--- src/rtl/alu_pkg.sv ---
// Shared constants for the ALU issue stage: opcodes, instruction fields,
// register-file geometry and the result-slot state encoding.
package alu_pkg;
    localparam int OP_W     = 3;
    localparam int RA_W     = 2;
    localparam int INSTR_W  = 9;
    localparam int OPC_LSB  = 6;
    localparam int DST_LSB  = 4;
    localparam int SRCA_LSB = 2;
    localparam int SRCB_LSB = 0;
    localparam int NUM_REGS = 4;
    localparam int REG_W    = 4;
    localparam int RES_W    = 8;

    localparam logic [OP_W-1:0] OP_ADD  = 3'd0;
    localparam logic [OP_W-1:0] OP_SUB  = 3'd1;
    localparam logic [OP_W-1:0] OP_MUL  = 3'd2;
    localparam logic [OP_W-1:0] OP_AND  = 3'd3;
    localparam logic [OP_W-1:0] OP_OR   = 3'd4;
    localparam logic [OP_W-1:0] OP_NAND = 3'd5;
    localparam logic [OP_W-1:0] OP_NOR  = 3'd6;
    localparam logic [OP_W-1:0] OP_XOR  = 3'd7;

    typedef enum logic {
        S_EMPTY = 1'b0,
        S_FULL  = 1'b1
    } slot_state_t;

    // Only the arithmetic ops carry a meaningful carry flag.
    function automatic logic op_has_carry(input logic [OP_W-1:0] op);
        return (op == OP_ADD) || (op == OP_SUB);
    endfunction
endpackage

--- src/rtl/alu_instr_fifo.sv ---
// Synchronous instruction FIFO; pointers wrap naturally at DEPTH (power of 2).
module alu_instr_fifo
    import alu_pkg::*;
#(
    parameter int DEPTH = 4
) (
    input  logic                       clk,
    input  logic                       rst,
    input  logic                       i_push,
    input  logic [INSTR_W-1:0]         i_din,
    input  logic                       i_pop,
    output logic [INSTR_W-1:0]         o_head,
    output logic [$clog2(DEPTH):0]     o_count,
    output logic                       o_full,
    output logic                       o_empty
);
    localparam int AW = $clog2(DEPTH);
    localparam logic [AW:0] CNT_DEPTH = (AW+1)'(DEPTH);

    logic [INSTR_W-1:0] r_mem [DEPTH];
    logic [AW-1:0]      r_wr_ptr;
    logic [AW-1:0]      r_rd_ptr;
    logic [AW:0]        r_count;
    logic               w_push;
    logic               w_pop;

    assign o_full  = (r_count == CNT_DEPTH);
    assign o_empty = (r_count == '0);
    assign o_count = r_count;
    assign o_head  = r_mem[r_rd_ptr];
    assign w_push  = i_push && !o_full;
    assign w_pop   = i_pop && !o_empty;

    // Storage needs no reset: entries are only read once counted valid.
    always_ff @(posedge clk) begin
        if (w_push) r_mem[r_wr_ptr] <= i_din;
    end

    // Pointer and occupancy tracking; simultaneous push/pop leaves count alone.
    always_ff @(posedge clk or posedge rst) begin
        if (rst) begin
            r_wr_ptr <= '0;
            r_rd_ptr <= '0;
            r_count  <= '0;
        end else begin
            if (w_push) r_wr_ptr <= r_wr_ptr + 1'b1;
            if (w_pop)  r_rd_ptr <= r_rd_ptr + 1'b1;
            case ({w_push, w_pop})
                2'b10:   r_count <= r_count + 1'b1;
                2'b01:   r_count <= r_count - 1'b1;
                default: r_count <= r_count;
            endcase
        end
    end
endmodule

--- src/rtl/alu_op_sequencer.sv ---
// Issue stage: buffers instructions, drives the combinational ALU from the
// register file, captures its result into a one-entry slot and writes back.
module alu_op_sequencer
    import alu_pkg::*;
#(
    parameter int DEPTH = 4
) (
    input  logic                clk,
    input  logic                rst,
    input  logic                instr_valid,
    output logic                instr_ready,
    input  logic [INSTR_W-1:0]  instr,
    input  logic                ld_en,
    input  logic [RA_W-1:0]     ld_addr,
    input  logic [REG_W-1:0]    ld_data,
    output logic [OP_W-1:0]     alu_code,
    output logic [REG_W-1:0]    alu_a,
    output logic [REG_W-1:0]    alu_b,
    input  logic [RES_W-1:0]    alu_result,
    input  logic                alu_flag_c,
    output logic                res_valid,
    input  logic                res_ready,
    output logic [RES_W-1:0]    res_data,
    output logic                res_flag_c,
    output logic [RA_W-1:0]     res_dst,
    output logic [7:0]          retired
);
    localparam int AW = $clog2(DEPTH);
    localparam logic [AW:0] CNT_DEPTH = (AW+1)'(DEPTH);

    logic [INSTR_W-1:0] w_head;
    logic [AW:0]        w_count;
    logic               w_full;
    logic               w_empty;
    logic               w_push;
    logic               w_exec;
    logic [OP_W-1:0]    w_op;
    logic [RA_W-1:0]    w_dst;
    logic [RA_W-1:0]    w_srca;
    logic [RA_W-1:0]    w_srcb;

    logic [REG_W-1:0]   r_regs [NUM_REGS];
    slot_state_t        r_state;
    slot_state_t        w_state_nxt;
    logic [RES_W-1:0]   r_res_data;
    logic               r_res_flag_c;
    logic [RA_W-1:0]    r_res_dst;
    logic [7:0]         r_retired;

    assign instr_ready = (w_count < CNT_DEPTH);
    // Ready is just "not full"; gate with the FIFO's own flag.
    assign w_push      = instr_valid && !w_full;
    assign res_valid   = (r_state == S_FULL);
    assign w_exec      = !w_empty && (!res_valid || res_ready);

    assign w_op   = w_head[OPC_LSB  +: OP_W];
    assign w_dst  = w_head[DST_LSB  +: RA_W];
    assign w_srca = w_head[SRCA_LSB +: RA_W];
    assign w_srcb = w_head[SRCB_LSB +: RA_W];

    assign res_data   = r_res_data;
    assign res_flag_c = r_res_flag_c;
    assign res_dst    = r_res_dst;
    assign retired    = r_retired;

    alu_instr_fifo #(.DEPTH(DEPTH)) u_fifo (
        .clk     (clk),
        .rst     (rst),
        .i_push  (w_push),
        .i_din   (instr),
        .i_pop   (w_exec),
        .o_head  (w_head),
        .o_count (w_count),
        .o_full  (w_full),
        .o_empty (w_empty)
    );

    // ALU drive: head instruction during an exec cycle, zeros otherwise.
    always_comb begin
        alu_code = '0;
        alu_a    = '0;
        alu_b    = '0;
        if (w_exec) begin
            alu_code = w_op;
            alu_a    = r_regs[w_srca];
            alu_b    = r_regs[w_srcb];
        end
    end

    // Slot state register.
    always_ff @(posedge clk or posedge rst) begin
        if (rst) r_state <= S_EMPTY;
        else     r_state <= w_state_nxt;
    end

    // Slot next state: fill on exec, drain when consumed with nothing new.
    always_comb begin
        w_state_nxt = r_state;
        case (r_state)
            S_EMPTY: if (w_exec) w_state_nxt = S_FULL;
            S_FULL:  if (w_exec) w_state_nxt = S_FULL;
                     else if (res_ready) w_state_nxt = S_EMPTY;
            default: w_state_nxt = S_EMPTY;
        endcase
    end

    // Result capture and retire count; held untouched while backpressured.
    always_ff @(posedge clk or posedge rst) begin
        if (rst) begin
            r_res_data   <= '0;
            r_res_flag_c <= 1'b0;
            r_res_dst    <= '0;
            r_retired    <= '0;
        end else if (w_exec) begin
            r_res_data   <= alu_result;
            r_res_flag_c <= op_has_carry(w_op) ? alu_flag_c : 1'b0;
            r_res_dst    <= w_dst;
            r_retired    <= r_retired + 8'd1;
        end
    end

    // Register file: direct load takes priority over a same-edge writeback.
    always_ff @(posedge clk or posedge rst) begin
        if (rst) begin
            for (int i = 0; i < NUM_REGS; i++) r_regs[i] <= '0;
        end else begin
            for (int i = 0; i < NUM_REGS; i++) begin
                if (ld_en && (ld_addr == RA_W'(i)))
                    r_regs[i] <= ld_data;
                else if (w_exec && (w_dst == RA_W'(i)))
                    r_regs[i] <= alu_result[REG_W-1:0];
            end
        end
    end
endmodule
--- config.mk ---
export PLATFORM = asap7
export DESIGN_NAME = alu_op_sequencer
export DESIGN_NICKNAME = d
export VERILOG_FILES = /design/src/rtl/alu_pkg.sv /design/src/rtl/alu_instr_fifo.sv /design/src/rtl/alu_op_sequencer.sv
export SDC_FILE = /design/constraint.sdc
export NUM_CORES = 1
export LEC_CHECK = 0
export ABC_AREA = 1
export ABC_CLOCK_PERIOD_IN_PS = 884
export BUFFER_PORTS_ARGS = -buffer_cell BUFx2_ASAP7_75t_R
export CORE_ASPECT_RATIO = 0.7
export CORE_MARGIN = 1.2
export CORE_UTILIZATION = 30
export CORNER = WC
export DETAILED_ROUTE_END_ITERATION = 16
export PLACE_DENSITY = 0.57
export SLEW_MARGIN = 15
export SYNTH_ARGS = -nofsm -noshare
export SYNTH_HDL_FRONTEND = slang
export SYNTH_HIERARCHICAL = 1
export SYNTH_MINIMUM_KEEP_SIZE = 0
export SYNTH_SLANG_ARGS = --single-unit
--- constraint.sdc ---
# times in ps, capacitances in fF
create_clock -name clk -period 884 [get_ports clk]
set_input_delay 88.4 -clock clk [delete_from_list [all_inputs] [get_ports clk]]
set_output_delay 88.4 -clock clk [all_outputs]
set_load 10 [all_outputs]
# ---- Yosys cells after proc, flatten, opt, wreduce, memory -nomap -nowiden
# Memories as Yosys holds them, arrays and structs flattened.
# Index checks and enable logic that the tools add are counted.
dict set report classes {
  muxes 25
  mul 0
  n_reduce_logical 26
  shift 0
  n_bitwise 3
  div_mod_pow 0
  n_eq_ne 10
  addsub 5
  order_cmp 3
}
# operator count
set ops {}
lappend ops {{two-way mux 4 bit} 14}
lappend ops {{binary-select mux 4 bit (select 2 bit)} 2}
lappend ops {{logical AND 1 bit} 12}
lappend ops {{== test 2 bit (second input constant)} 5}
lappend ops {{nonzero test 2 bit} 5}
lappend ops {{adder 8 x 1 -> 8 bit (second input constant)} 1}
lappend ops {{== test 2 x 1 -> 1 bit (second input constant)} 3}
lappend ops {{>= comparator 3 bit (second input constant)} 2}
lappend ops {{logical NOT 3 bit} 2}
lappend ops {{two-way mux 1 bit} 6}
lappend ops {{NOT 2 -> 3 bit} 2}
lappend ops {{case mux 3 bit (2 select lines)} 1}
lappend ops {{adder 2 x 1 -> 2 bit (second input constant)} 2}
lappend ops {{logical NOT 2 bit} 2}
lappend ops {{adder 3 x 1 -> 3 bit (second input constant)} 1}
lappend ops {{== test 3 x 1 -> 1 bit (second input constant)} 1}
lappend ops {{== test 3 bit (second input constant)} 1}
lappend ops {{logical NOT 1 bit} 3}
lappend ops {{less-than comparator 3 bit (second input constant)} 1}
lappend ops {{two-way mux 3 bit} 1}
lappend ops {{subtractor 3 x 1 -> 3 bit (second input constant)} 1}
lappend ops {{logical OR 1 bit} 2}
lappend ops {{case mux 1 bit (2 select lines)} 1}
lappend ops {{NOT 1 bit} 1}
dict set report word_totals {
  romBits 0
  mem_bits_rw 36
  register_bits 43
  latchBits 0
  in_bits 29
  output_inout_bits 32
  mem_count 1
}
# name words word_bits read_ports rd_clocked_by_memory_dff wr line_no
set mem_list {}
lappend mem_list {u_fifo.r_mem 4 9 1 0 1 alu_instr_fifo.sv:20} ;# logic [INSTR_W-1:0] r_mem [DEPTH];

# ---- Longest topological paths before layout
# Gate-level depths: netlist of the first run.
dict set report depth {
  word_depth 6
  depth_mapped 10
  mapped_depth_nobuf 10
}

# ---- Cells and area by module
# The synthesis of the first run kept the hierarchy.
# module seq_area_each_um2 area_each_um2 cells_each n_inst
set by_module_without_submodules {}
lappend by_module_without_submodules {alu_op_sequencer 13.647 33.344 264 1}
lappend by_module_without_submodules {alu_instr_fifo 13.151 31.099 239 1}

# ---- Worst setup path before layout of the first run
# No wires, ideal clock.
dict set report synth_path {
  path_type {reg-to-output}
  from {register u_fifo.r_rd_ptr[1]}
  to {output port alu_b[0]}
  n_path_buf 3
  arrival_time_ps 505.6
  slack_ps 290.0
  path_stages_with_launch 11
  path_cell_list {DFFASRHQNx1 BUFx2 INVx1 BUFx2 AO21x1 NAND2x1 BUFx2 INVx1 AO21x1 AO21x1 AOI21x1}
}
dict set report synth_between {
  elab_chain_len 6
}
# element line_no
set synth_lines {}
lappend synth_lines {{start: declaration} alu_instr_fifo.sv:22} ;# logic [AW-1:0] r_rd_ptr;
lappend synth_lines {{start signal: assignment} alu_instr_fifo.sv:47} ;# if (w_pop) r_rd_ptr <= r_rd_ptr + 1'b1;
lappend synth_lines {{memory read (4 x 9 bit)} n/a}
lappend synth_lines {{net w_head[0]} alu_op_sequencer.sv:31} ;# logic [INSTR_W-1:0] w_head;
lappend synth_lines {{NOT 2 -> 3 bit (implied by the code)} alu_op_sequencer.sv:86} ;# alu_b = r_regs[w_srcb];
lappend synth_lines {{binary-select mux 4 bit (select 2 bit)} alu_op_sequencer.sv:86}
lappend synth_lines {{two-way mux 4 bit (implied by the code) (2 in series)} alu_op_sequencer.sv:86}
lappend synth_lines {{two-way mux 4 bit} alu_op_sequencer.sv:83} ;# if (w_exec) begin
lappend synth_lines {{end: declaration} alu_op_sequencer.sv:18} ;# output logic [REG_W-1:0] alu_b,
# The timed path passes the listed nets, and every way through them passes these cells. The select of a mux whose other input is x is not followed.

# ---- Worst setup path after layout of the first run
dict set report layout_path {
  from {register u_fifo.r_rd_ptr[0]}
  to {output port alu_a[1]}
}
dict set report layout_between {
  elab_chain_len 6
}
# element line_no
set layout_lines {}
lappend layout_lines {{memory read (4 x 9 bit)} n/a}
lappend layout_lines {{net w_head[2]} alu_op_sequencer.sv:31}
lappend layout_lines {{NOT 2 -> 3 bit (implied by the code)} alu_op_sequencer.sv:85} ;# alu_a = r_regs[w_srca];
lappend layout_lines {{binary-select mux 4 bit (select 2 bit)} alu_op_sequencer.sv:85}
lappend layout_lines {{two-way mux 4 bit (implied by the code) (2 in series)} alu_op_sequencer.sv:85}
lappend layout_lines {{two-way mux 4 bit} alu_op_sequencer.sv:83}
lappend layout_lines {{end: declaration} alu_op_sequencer.sv:17} ;# output logic [REG_W-1:0] alu_a,
# The timed path passes the listed nets, and every way through them passes these cells. The select of a mux whose other input is x is not followed.

==> results.sh, run 1 <==
export IMPL_status="completed"
export IMPL_portBuffers=60
export IMPL_die_w_um=19.9
export IMPL_hold_violations=0
export IMPL_syn_avg_cell_area_um2=0.128
export IMPL_dpl_hpwl_um=998
export IMPL_layout_common_cells="AO21x1 (98), INVx1 (80), OAI21x1 (73)"
export IMPL_cts_root_buf="BUFx4"
export IMPL_timing_final_ws_setup_ps=90.0
export IMPL_grt_pass1_vias=4325
export IMPL_cts_setup_buffers=0
export IMPL_clockBufferDepth=2
export IMPL_synthesis_instances=501
export IMPL_pwr_share_clk_pct=11.4
export IMPL_tns_ps=0
export IMPL_power_leakage_nw=707
export IMPL_route_vias_total=4498
export IMPL_p_sw_share_pct=47.3
export IMPL_start_util_pct=31.1
export IMPL_startpoint_type="flip-flop"
export IMPL_p_sw_mw=0.291
export IMPL_postRouteAntennaNets=0
export IMPL_skew_ps=6.83
export IMPL_dieArea_um2=292
export IMPL_cp_required_ps=796
export IMPL_syn_area_um2=64.4
export IMPL_vdd_ir_drop_max_v=0.00176
export IMPL_rows=44
export IMPL_ios=61
export IMPL_power_frac_seq_pct=30.0
export IMPL_wl_per_cell_um=1.91
export IMPL_final_common_cell="AO21x1"
export IMPL_max_slew_worst_pin_slew_ps=216
export IMPL_drv_cap=0
export IMPL_n_antenna_cell=0
export IMPL_cts_made_buffers=9
export IMPL_yosys_warnings=33
export IMPL_cp_max_fo=12
export IMPL_clk_latency_ps=95
export IMPL_final_max_slew_viol_count=0
export IMPL_period_needed_ps=794
export IMPL_cts_sink_count=79
export IMPL_globalRouteTotalUtil_pct=5.74
export IMPL_final_nets=633
export IMPL_end_kind="output pin"
export IMPL_slew_headroom_pct=32.5
export IMPL_cts_tree="done"
export IMPL_die_y_um=14.7
export IMPL_routed_wirelength_um=1330
export IMPL_hold_slack_ps=16.9
export IMPL_setup_viol=0
export IMPL_rsz0062_at_grt="false"
export IMPL_fmax_ghz=1.26
export IMPL_worstSetupPathType="reg2out"
export IMPL_viasPerCell=6.45
export IMPL_cts_htree_levels=3
export IMPL_gr_total_overflow=0
export IMPL_place_congestion=0.517
export IMPL_core_um2=207
export IMPL_finalCritPeriodShare_pct=89.8
export IMPL_area_delta_synth_final_pct=15.6
export IMPL_min_path_type="in2reg"
export IMPL_postLayoutCellArea_um2=74.4
export IMPL_clk_pin_slew_worst_paths_ps=40
export IMPL_layout_drive_gt1_share_pct=18.6
export IMPL_drt_pass1_iterations=3
export IMPL_post_place_ws_ps=201
export IMPL_grt_max_degree=37
export IMPL_grt_pass1_wl_um=2110
export IMPL_pwr_share_comb_pct=58.6
export IMPL_drc=0
export IMPL_power_density_nw_per_um2=8270
export IMPL_place_area_um2=71.5
export IMPL_drt_iter0_markers=94
export IMPL_p_int_mw=0.324
export IMPL_arrival_ps=706
export IMPL_ff2ff_setup_slack_ps=298
worst paths after layout:
path / startpoint / depth (start not counted) / to
hold reg to reg: r_regs[4] / 1 / r_regs[4]
max in group asynchronous: rst / 5 / r_regs[4]
min in group asynchronous: rst / 3 / res_data[4]
setup reg to reg: u_fifo/o_count[1] / 8 / r_regs[5]
hold / removal: alu_result[6] / 2 / res_data[6]
setup / recovery: u_fifo/r_rd_ptr[0] / 9 / alu_a[1]
layer usage:
metal  vias up  GRT usage (%)  wire (µm)
M1        1770              -          -
M6           0              0          0
M5           0           1.74         51
M3         205           10.6        594
M7           -              0          0
M4          38           2.37        109
M2        2485           13.4        574
critical path, stage by stage (launching register included):
cell,delay [ps]
DFFASRHQNx1,152
INVx1,88
AO21x1,49
AO21x1,36
NAND2x1,54
INVx1,59
AO21x1,47
AO21x1,36
AOI21x1,19
BUFx2,68
sequential cells by signal, indices dropped and copies added, names as in the netlist:
signal           flops
u_fifo/r_mem        36
r_regs              16
res_data             8
retired              8
u_fifo/o_count       3
res_dst              2
u_fifo/r_rd_ptr      2
u_fifo/r_wr_ptr      2
res_flag_c           1
res_valid            1
repair_timing:
item                                   4_1_cts  5_1_grt
hold buffers                                 1        1
endpoints found under the hold margin        1        6
gates resized for setup                      0        0
power groups by stage:
stage	clock network [mW]	logic, mW	registers [mW]
finish	0.0704	0.361	0.185
global route	0.0742	0.378	0.188
global placement	0	0.358	0.187
detailed placement	0	0.361	0.188
floorplan	0	0.324	0.178
CTS	0.0716	0.362	0.185
per-stage QoR:
| stage | power [mW] | instances | util [%] |
|---|---|---|---|
| finish | 0.616 | 697 | 35.9 |
| global route | 0.640 | 697 | 35.9 |
| CTS | 0.618 | 694 | 35.7 |
| detailed placement | 0.548 | 677 | 34.5 |
| global placement | 0.545 | 677 | 34.5 |
| floorplan | 0.503 | 542 | - |
cell type report:
type                    instances  area (µm²)
clock buffers                  14        2.23
inverters                      84        3.73
well taps                      88        2.57
multi-input cells             318        31.8
tie cells                      43        1.88
fillers                      1013         133
clock inverters                 2       0.175
repair buffers                 69        5.25
flip-flops and latches         79        26.8
Note: power is estimated with default switching activity, not from simulation.
==> run 2: changes to the inputs <==
- CORE_ASPECT_RATIO: 0.7 -> 1.1
- CORE_UTILIZATION: 30 -> 42
- PLACE_DENSITY: 0.57 -> 0.71
==> run 2 against run 1 <==
Wire length is 6.9% lower. Combinational power barely moved. Worst hold slack gained 3.3 ps. Global-route usage grew 1.5 points. Via count shrank 1.0%. Maximum frequency grew 0.78%. Total power fell by 2.5%. Largest cell class unchanged.
==> results.sh, run 2 (synthesized netlist as in run 1, its figures left out) <==
export IMPL_cts_setup_buffers=0
export IMPL_grt_max_degree=37
export IMPL_timing_rr_start="u_fifo/o_count[1]"
export IMPL_rsz0062_at_grt="false"
export IMPL_clk_latency_ps=94
export IMPL_power_density_nw_per_um2=8110
export IMPL_slew_headroom_pct=23.0
export IMPL_cts_sink_count=79
export IMPL_grt_pass1_wl_um=2000
export IMPL_gr_total_overflow=0
export IMPL_final_common_cell="AO21x1"
export IMPL_hold_start="alu_result[5]"
export IMPL_wl_per_cell_um=1.76
export IMPL_r2r_end="u_fifo/r_mem[1][4]"
export IMPL_r2r_worst_path_cells=7
export IMPL_status="completed"
export IMPL_layout_drive_gt1_share_pct=18.4
export IMPL_cts_made_buffers=9
export IMPL_place_area_um2=71.6
export IMPL_hold_path_end="res_data[5]"
export IMPL_power_leakage_nw=693
export IMPL_area_delta_synth_final_pct=15.0
export IMPL_drt_pass1_iterations=4
export IMPL_skew_ps=6.99
export IMPL_fmax_ghz=1.27
export IMPL_timing_final_ws_setup_ps=96.1
export IMPL_n_antenna_cell=0
export IMPL_period_needed_ps=788
export IMPL_dieArea_um2=218
export IMPL_fill_cells=770
export IMPL_cts_htree_levels=3
export IMPL_postLayoutCoreUtil_pct=49.8
export IMPL_cp_max_fo=12
export IMPL_layout_common_cells="AO21x1 (98), INVx1 (80), OAI21x1 (73)"
export IMPL_postLayoutCellArea_um2=74.0
export IMPL_dpl_hpwl_um=939
export IMPL_viasPerCell=6.34
export IMPL_grt_pass1_vias=4129
export IMPL_startpoint_type="flip-flop"
export IMPL_cts_tree="done"
export IMPL_post_place_ws_ps=204
export IMPL_cp_required_ps=796
export IMPL_hold_violations=0
export IMPL_clockBufferDepth=2
export IMPL_min_path_type="in2reg"
export IMPL_post_cts_resized=0
export IMPL_top_regs="u_fifo/r_mem x36, r_regs x16"
export IMPL_postRouteAntennaNets=0
export IMPL_setup_viol=0
export IMPL_start_util_pct=43.3
export IMPL_place_inst=682
export IMPL_drc=0
export IMPL_finalCritPeriodShare_pct=89.1
export IMPL_tns_ps=0
export IMPL_vdd_ir_drop_max_v=0.00194
export IMPL_drt_iter0_markers=84
export IMPL_final_max_slew_viol_count=0
export IMPL_drv_cap=0
export IMPL_arrival_ps=699
export IMPL_portBuffers=60
export IMPL_rows=47
export IMPL_die_y_um=15.4
export IMPL_final_nets=632
export IMPL_place_congestion=0.519
export IMPL_clk_pin_slew_worst_paths_ps=38
export IMPL_largest_reg_flops=36
export IMPL_finalPower_mw=0.600
export IMPL_whs_path_depth=2
export IMPL_largest_register="u_fifo/r_mem"
export IMPL_worstSetupPathType="reg2out"
export IMPL_max_slew_worst_pin_slew_ps=246
export IMPL_end_kind="output pin"
export IMPL_globalRouteTotalUtil_pct=7.20
export IMPL_ios=61
export IMPL_final_cells=702
export IMPL_hold_slack_ps=20.2
export IMPL_routed_wirelength_um=1240
export IMPL_die_w_um=14.2
export IMPL_cts_root_buf="BUFx4"
export IMPL_core_um2=149
export IMPL_ff2ff_setup_slack_ps=288
export IMPL_route_vias_total=4452
==> run 2: power by group <==
part	internal (mW)	switching, mW	total, mW
clock	0.0298	0.0278	0.0576
sequential	0.152	0.0311	0.184
combinational	0.131	0.228	0.359
==> run 2: area by class of cell <==
type	instances	area (µm²)	area share (%)
repair buffers	68	5.18	6.99
clock buffers	15	1.82	2.46
tie cells	43	1.88	2.54
well taps	94	2.74	3.70
flip-flops and latches	79	26.8	36.2
multi-input cells	318	31.8	42.9
clock inverters	1	0.0875	0.118
inverters	84	3.73	5.04
==> run 2: how the worst max path moves through the flow <==
stage | slack (ps) | from | depth (start not counted) | end
2_1_floorplan | 290 | u_fifo/r_rd_ptr[1] | 10 | alu_b[0]
3_3_place_gp | 216 | u_fifo/r_rd_ptr[0] | 9 | alu_a[3]
3_5_place_dp | 204 | u_fifo/r_rd_ptr[0] | 9 | alu_b[1]
4_1_cts | 93 | u_fifo/r_rd_ptr[0] | 9 | alu_b[1]
5_1_grt | 55 | u_fifo/r_rd_ptr[0] | 9 | alu_b[1]
6_report | 96 | u_fifo/r_rd_ptr[0] | 9 | alu_b[1]
==> run 2: metal layers <==
layer | GRT usage [%] | vias up | routed length (µm)
M1 | - | 1768 | -
M2 | 16.1 | 2442 | 472
M3 | 14.5 | 200 | 620
M4 | 2.01 | 42 | 106
M5 | 2.46 | 0 | 38
M6 | 0 | 0 | 0
M7 | 0 | - | 0
==> run 2: repair_timing <==
| item | in CTS | in global routing |
|---|---|---|
| hold buffers | 0 | 2 |
| setup endpoints to repair | 0 | 0 |
| endpoints found under the hold margin | 0 | 2 |
==> run 2: critical path, stage by stage (launching register included) <==
cell and delay [ps]:
DFFASRHQNx1 150, INVx1 87, AO21x1 48, AO21x1 35
NAND2x1 54, INVx1 59, AO21x1 46, AO21x1 38
AOI21x1 19, BUFx2 67
==> run 3: changes to the inputs <==
- CORE_MARGIN: 1.2 -> 0.5
- PLACE_DENSITY: 0.71 -> 0.7
- SYNTH_HIERARCHICAL: 1 -> default
- SYNTH_MINIMUM_KEEP_SIZE: 0 -> default
- TNS_END_PERCENT: default -> 100
==> run 3 against run 2 <==
Worst hold slack better by 1.2 ps. Sequential share of layout area shrank 2.7 points. Clock power fell by 6.4%. Largest cell class unchanged. First-iteration DRC count grew 12%. Critical endpoint unchanged.
==> results.sh, run 3 <==
export IMPL_dpl_hpwl_um=976
export IMPL_clockBufferDepth=2
export IMPL_status="completed"
export IMPL_arrival_ps=650
export IMPL_tns_ps=0
export IMPL_postLayoutCoreUtil_pct=47.7
export IMPL_drt_pass1_iterations=3
export IMPL_final_max_slew_viol_count=0
export IMPL_cts_sink_count=79
export IMPL_cts_htree_levels=3
export IMPL_die_y_um=14.7
export IMPL_slew_headroom_pct=21.2
export IMPL_synth_common_cells="NOR2x1 (81), AO21x1 (71), INVx1 (70)"
export IMPL_cts_root_buf="BUFx4"
export IMPL_die_w_um=13.5
export IMPL_yosys_warnings=1
export IMPL_timing_rr_start="u_fifo.o_count[2]"
export IMPL_clk_pin_slew_worst_paths_ps=39
export IMPL_rsz0062_at_grt="false"
export IMPL_cp_max_fo=20
export IMPL_setup_viol=0
export IMPL_max_slew_worst_pin_slew_ps=252
export IMPL_globalRouteTotalUtil_pct=8.40
export IMPL_power_leakage_nw=746
export IMPL_async_reset_ff_share_pct=54.4
export IMPL_clk_latency_ps=95
export IMPL_largest_register="u_fifo.r_mem"
export IMPL_layout_drive_gt1_share_pct=20.9
export IMPL_end_kind="output pin"
export IMPL_synthesis_instances=556
export IMPL_largest_reg_flops=36
export IMPL_synth_most_common_cell="NOR2x1"
export IMPL_vdd_ir_drop_max_v=0.00225
export IMPL_viasPerCell=6.16
export IMPL_cts_setup_buffers=0
export IMPL_cts_tree="done"
export IMPL_ios=61
export IMPL_wl_per_cell_um=1.69
export IMPL_postRouteAntennaNets=0
export IMPL_period_needed_ps=738
export IMPL_area_delta_synth_final_pct=11.3
export IMPL_syn_avg_cell_area_um2=0.129
export IMPL_layout_common_cells="NOR2x1 (81), AO21x1 (71), INVx1 (69)"
export IMPL_synth_area_leaders="DFFASRHQNx1 (23%), DFFHQNx1 (15%), NOR2x1 (9.9%)"
export IMPL_r2r_end="u_fifo.o_count[0]"
export IMPL_synth_seq_cells=79
export IMPL_routed_wirelength_um=1280
export IMPL_skew_ps=8.26
export IMPL_cp_required_ps=796
export IMPL_final_common_cell="NOR2x1"
export IMPL_core_um2=168
export IMPL_place_congestion=0.597
export IMPL_dieArea_um2=198
export IMPL_fmax_ghz=1.36
export IMPL_worstSetupPathType="reg2out"
export IMPL_hold_violations=0
export IMPL_grt_pass1_vias=4649
export IMPL_drt_iter0_markers=94
export IMPL_route_vias_total=4646
export IMPL_ff2ff_setup_slack_ps=324
export IMPL_start_util_pct=42.9
export IMPL_grt_max_degree=39
export IMPL_startpoint_type="flip-flop"
export IMPL_synth_seq_area_share_pct=37.3
export IMPL_power_density_nw_per_um2=7690
export IMPL_drc=0
export IMPL_drv_cap=0
export IMPL_synth_flop_cell="DFFASRHQNx1"
export IMPL_yosys_area_top_type="DFFASRHQNx1"
export IMPL_top_regs="u_fifo.r_mem x36, r_regs x16"
export IMPL_cts_made_buffers=9
export IMPL_grt_pass1_wl_um=2120
export IMPL_rows=50
export IMPL_finalCritPeriodShare_pct=83.5
export IMPL_yosysUniqueCellTypes=32
export IMPL_n_antenna_cell=0
export IMPL_synth_top_area_share_pct=22.7
export IMPL_gr_total_overflow=0
export IMPL_final_nets=678
export IMPL_portBuffers=60
export IMPL_min_path_type="in2async"
export IMPL_syn_area_um2=71.9
export IMPL_r2r_worst_path_cells=6
run 3: cell count changes in the layout (fill, tap and decap cells not counted), moves of 11 or more:
cell,change
NOR2x1,+32
OAI21x1,-34
INVx1,-11
AOI21x1,+39
NAND2x1,+15
AO21x1,-27
run 3: timing repair:
item / 4_1_cts / 5_1_grt
endpoints found under the hold margin: 5 / 0
hold buffers: 1 / 0
resized for setup: 0 / 0
run 3: report_power, final:
part | switching [mW] | internal (mW) | total (mW)
combinational | 0.237 | 0.128 | 0.366
clock | 0.0280 | 0.0259 | 0.0539
sequential | 0.0444 | 0.151 | 0.195
total | 0.310 | 0.305 | 0.615
run 3: cell families (layout without fill, tap and decap cells):
family | after synthesis | after routing | synth area share, %
and+or+nand+nor | 188 | 188 | 25.2
DFF | 79 | 79 | 37.3
other | 1 | 43 | 0.0609
buffers and inverters | 105 | 161 | 9.94
AOI/OAI and AO/OA | 172 | 172 | 25.0
xor gates and xnor gates | 11 | 11 | 2.48
run 3: worst max path at each step:
stage / slack (ps) / depth (start not counted) / endpoint / start
finish: 146 / 7 / alu_b[1] / u_fifo.r_rd_ptr[1]
global route: 122 / 7 / alu_b[1] / u_fifo.r_rd_ptr[1]
CTS: 147 / 7 / alu_b[1] / u_fifo.r_rd_ptr[1]
detailed placement: 260 / 7 / alu_b[1] / u_fifo.r_rd_ptr[1]
global placement: 272 / 7 / alu_b[1] / u_fifo.r_rd_ptr[1]
floorplan: 315 / 6 / alu_a[0] / u_fifo.o_count[2]
run 3: metrics by stage:
stage	instance area (µm²)	cells	power, mW	hold slack, ps	setup slack, ps
floorplan	73.7	598	0.532	99.8	315
global placement	77.8	735	0.559	101	272
detailed placement	77.8	735	0.564	102	260
CTS	79.6	752	0.617	18.3	147
global route	80.0	754	0.639	14.7	122
finish	80.0	754	0.615	21.4	146
run 3: cell type report:
| cell class | count | area, µm² |
|---|---|---|
| multi-input cells | 371 | 37.9 |
| fillers | 848 | 87.7 |
| clock buffers | 14 | 1.59 |
| repair buffers | 67 | 5.15 |
| flip-flops and latches | 79 | 26.8 |
| well taps | 100 | 2.92 |
| clock inverters | 2 | 0.175 |
| inverters | 78 | 3.63 |
| tie cells | 43 | 1.88 |
run 3: per-layer routing:
layer | track usage, % | up-vias | routed length [µm] | share of wire (%)
M1 | - | 1902 | - | -
M3 | 17.0 | 190 | 651 | 51
M4 | 1.91 | 47 | 69 | 5.4
M5 | 3.42 | 0 | 48 | 3.8
M2 | 18.7 | 2507 | 507 | 40
M6 | 0 | 0 | 0 | 0
M7 | 0 | - | 0 | 0
run 3: worst max-delay path, stage by stage, from the launching register on:
cell and delay [ps]:
DFFASRHQNx1 179, INVx4 94, NAND2x1 49, AO21x1 86, AOI21x1 34, OAI21x1 28
AOI21x1 19, BUFx2 63
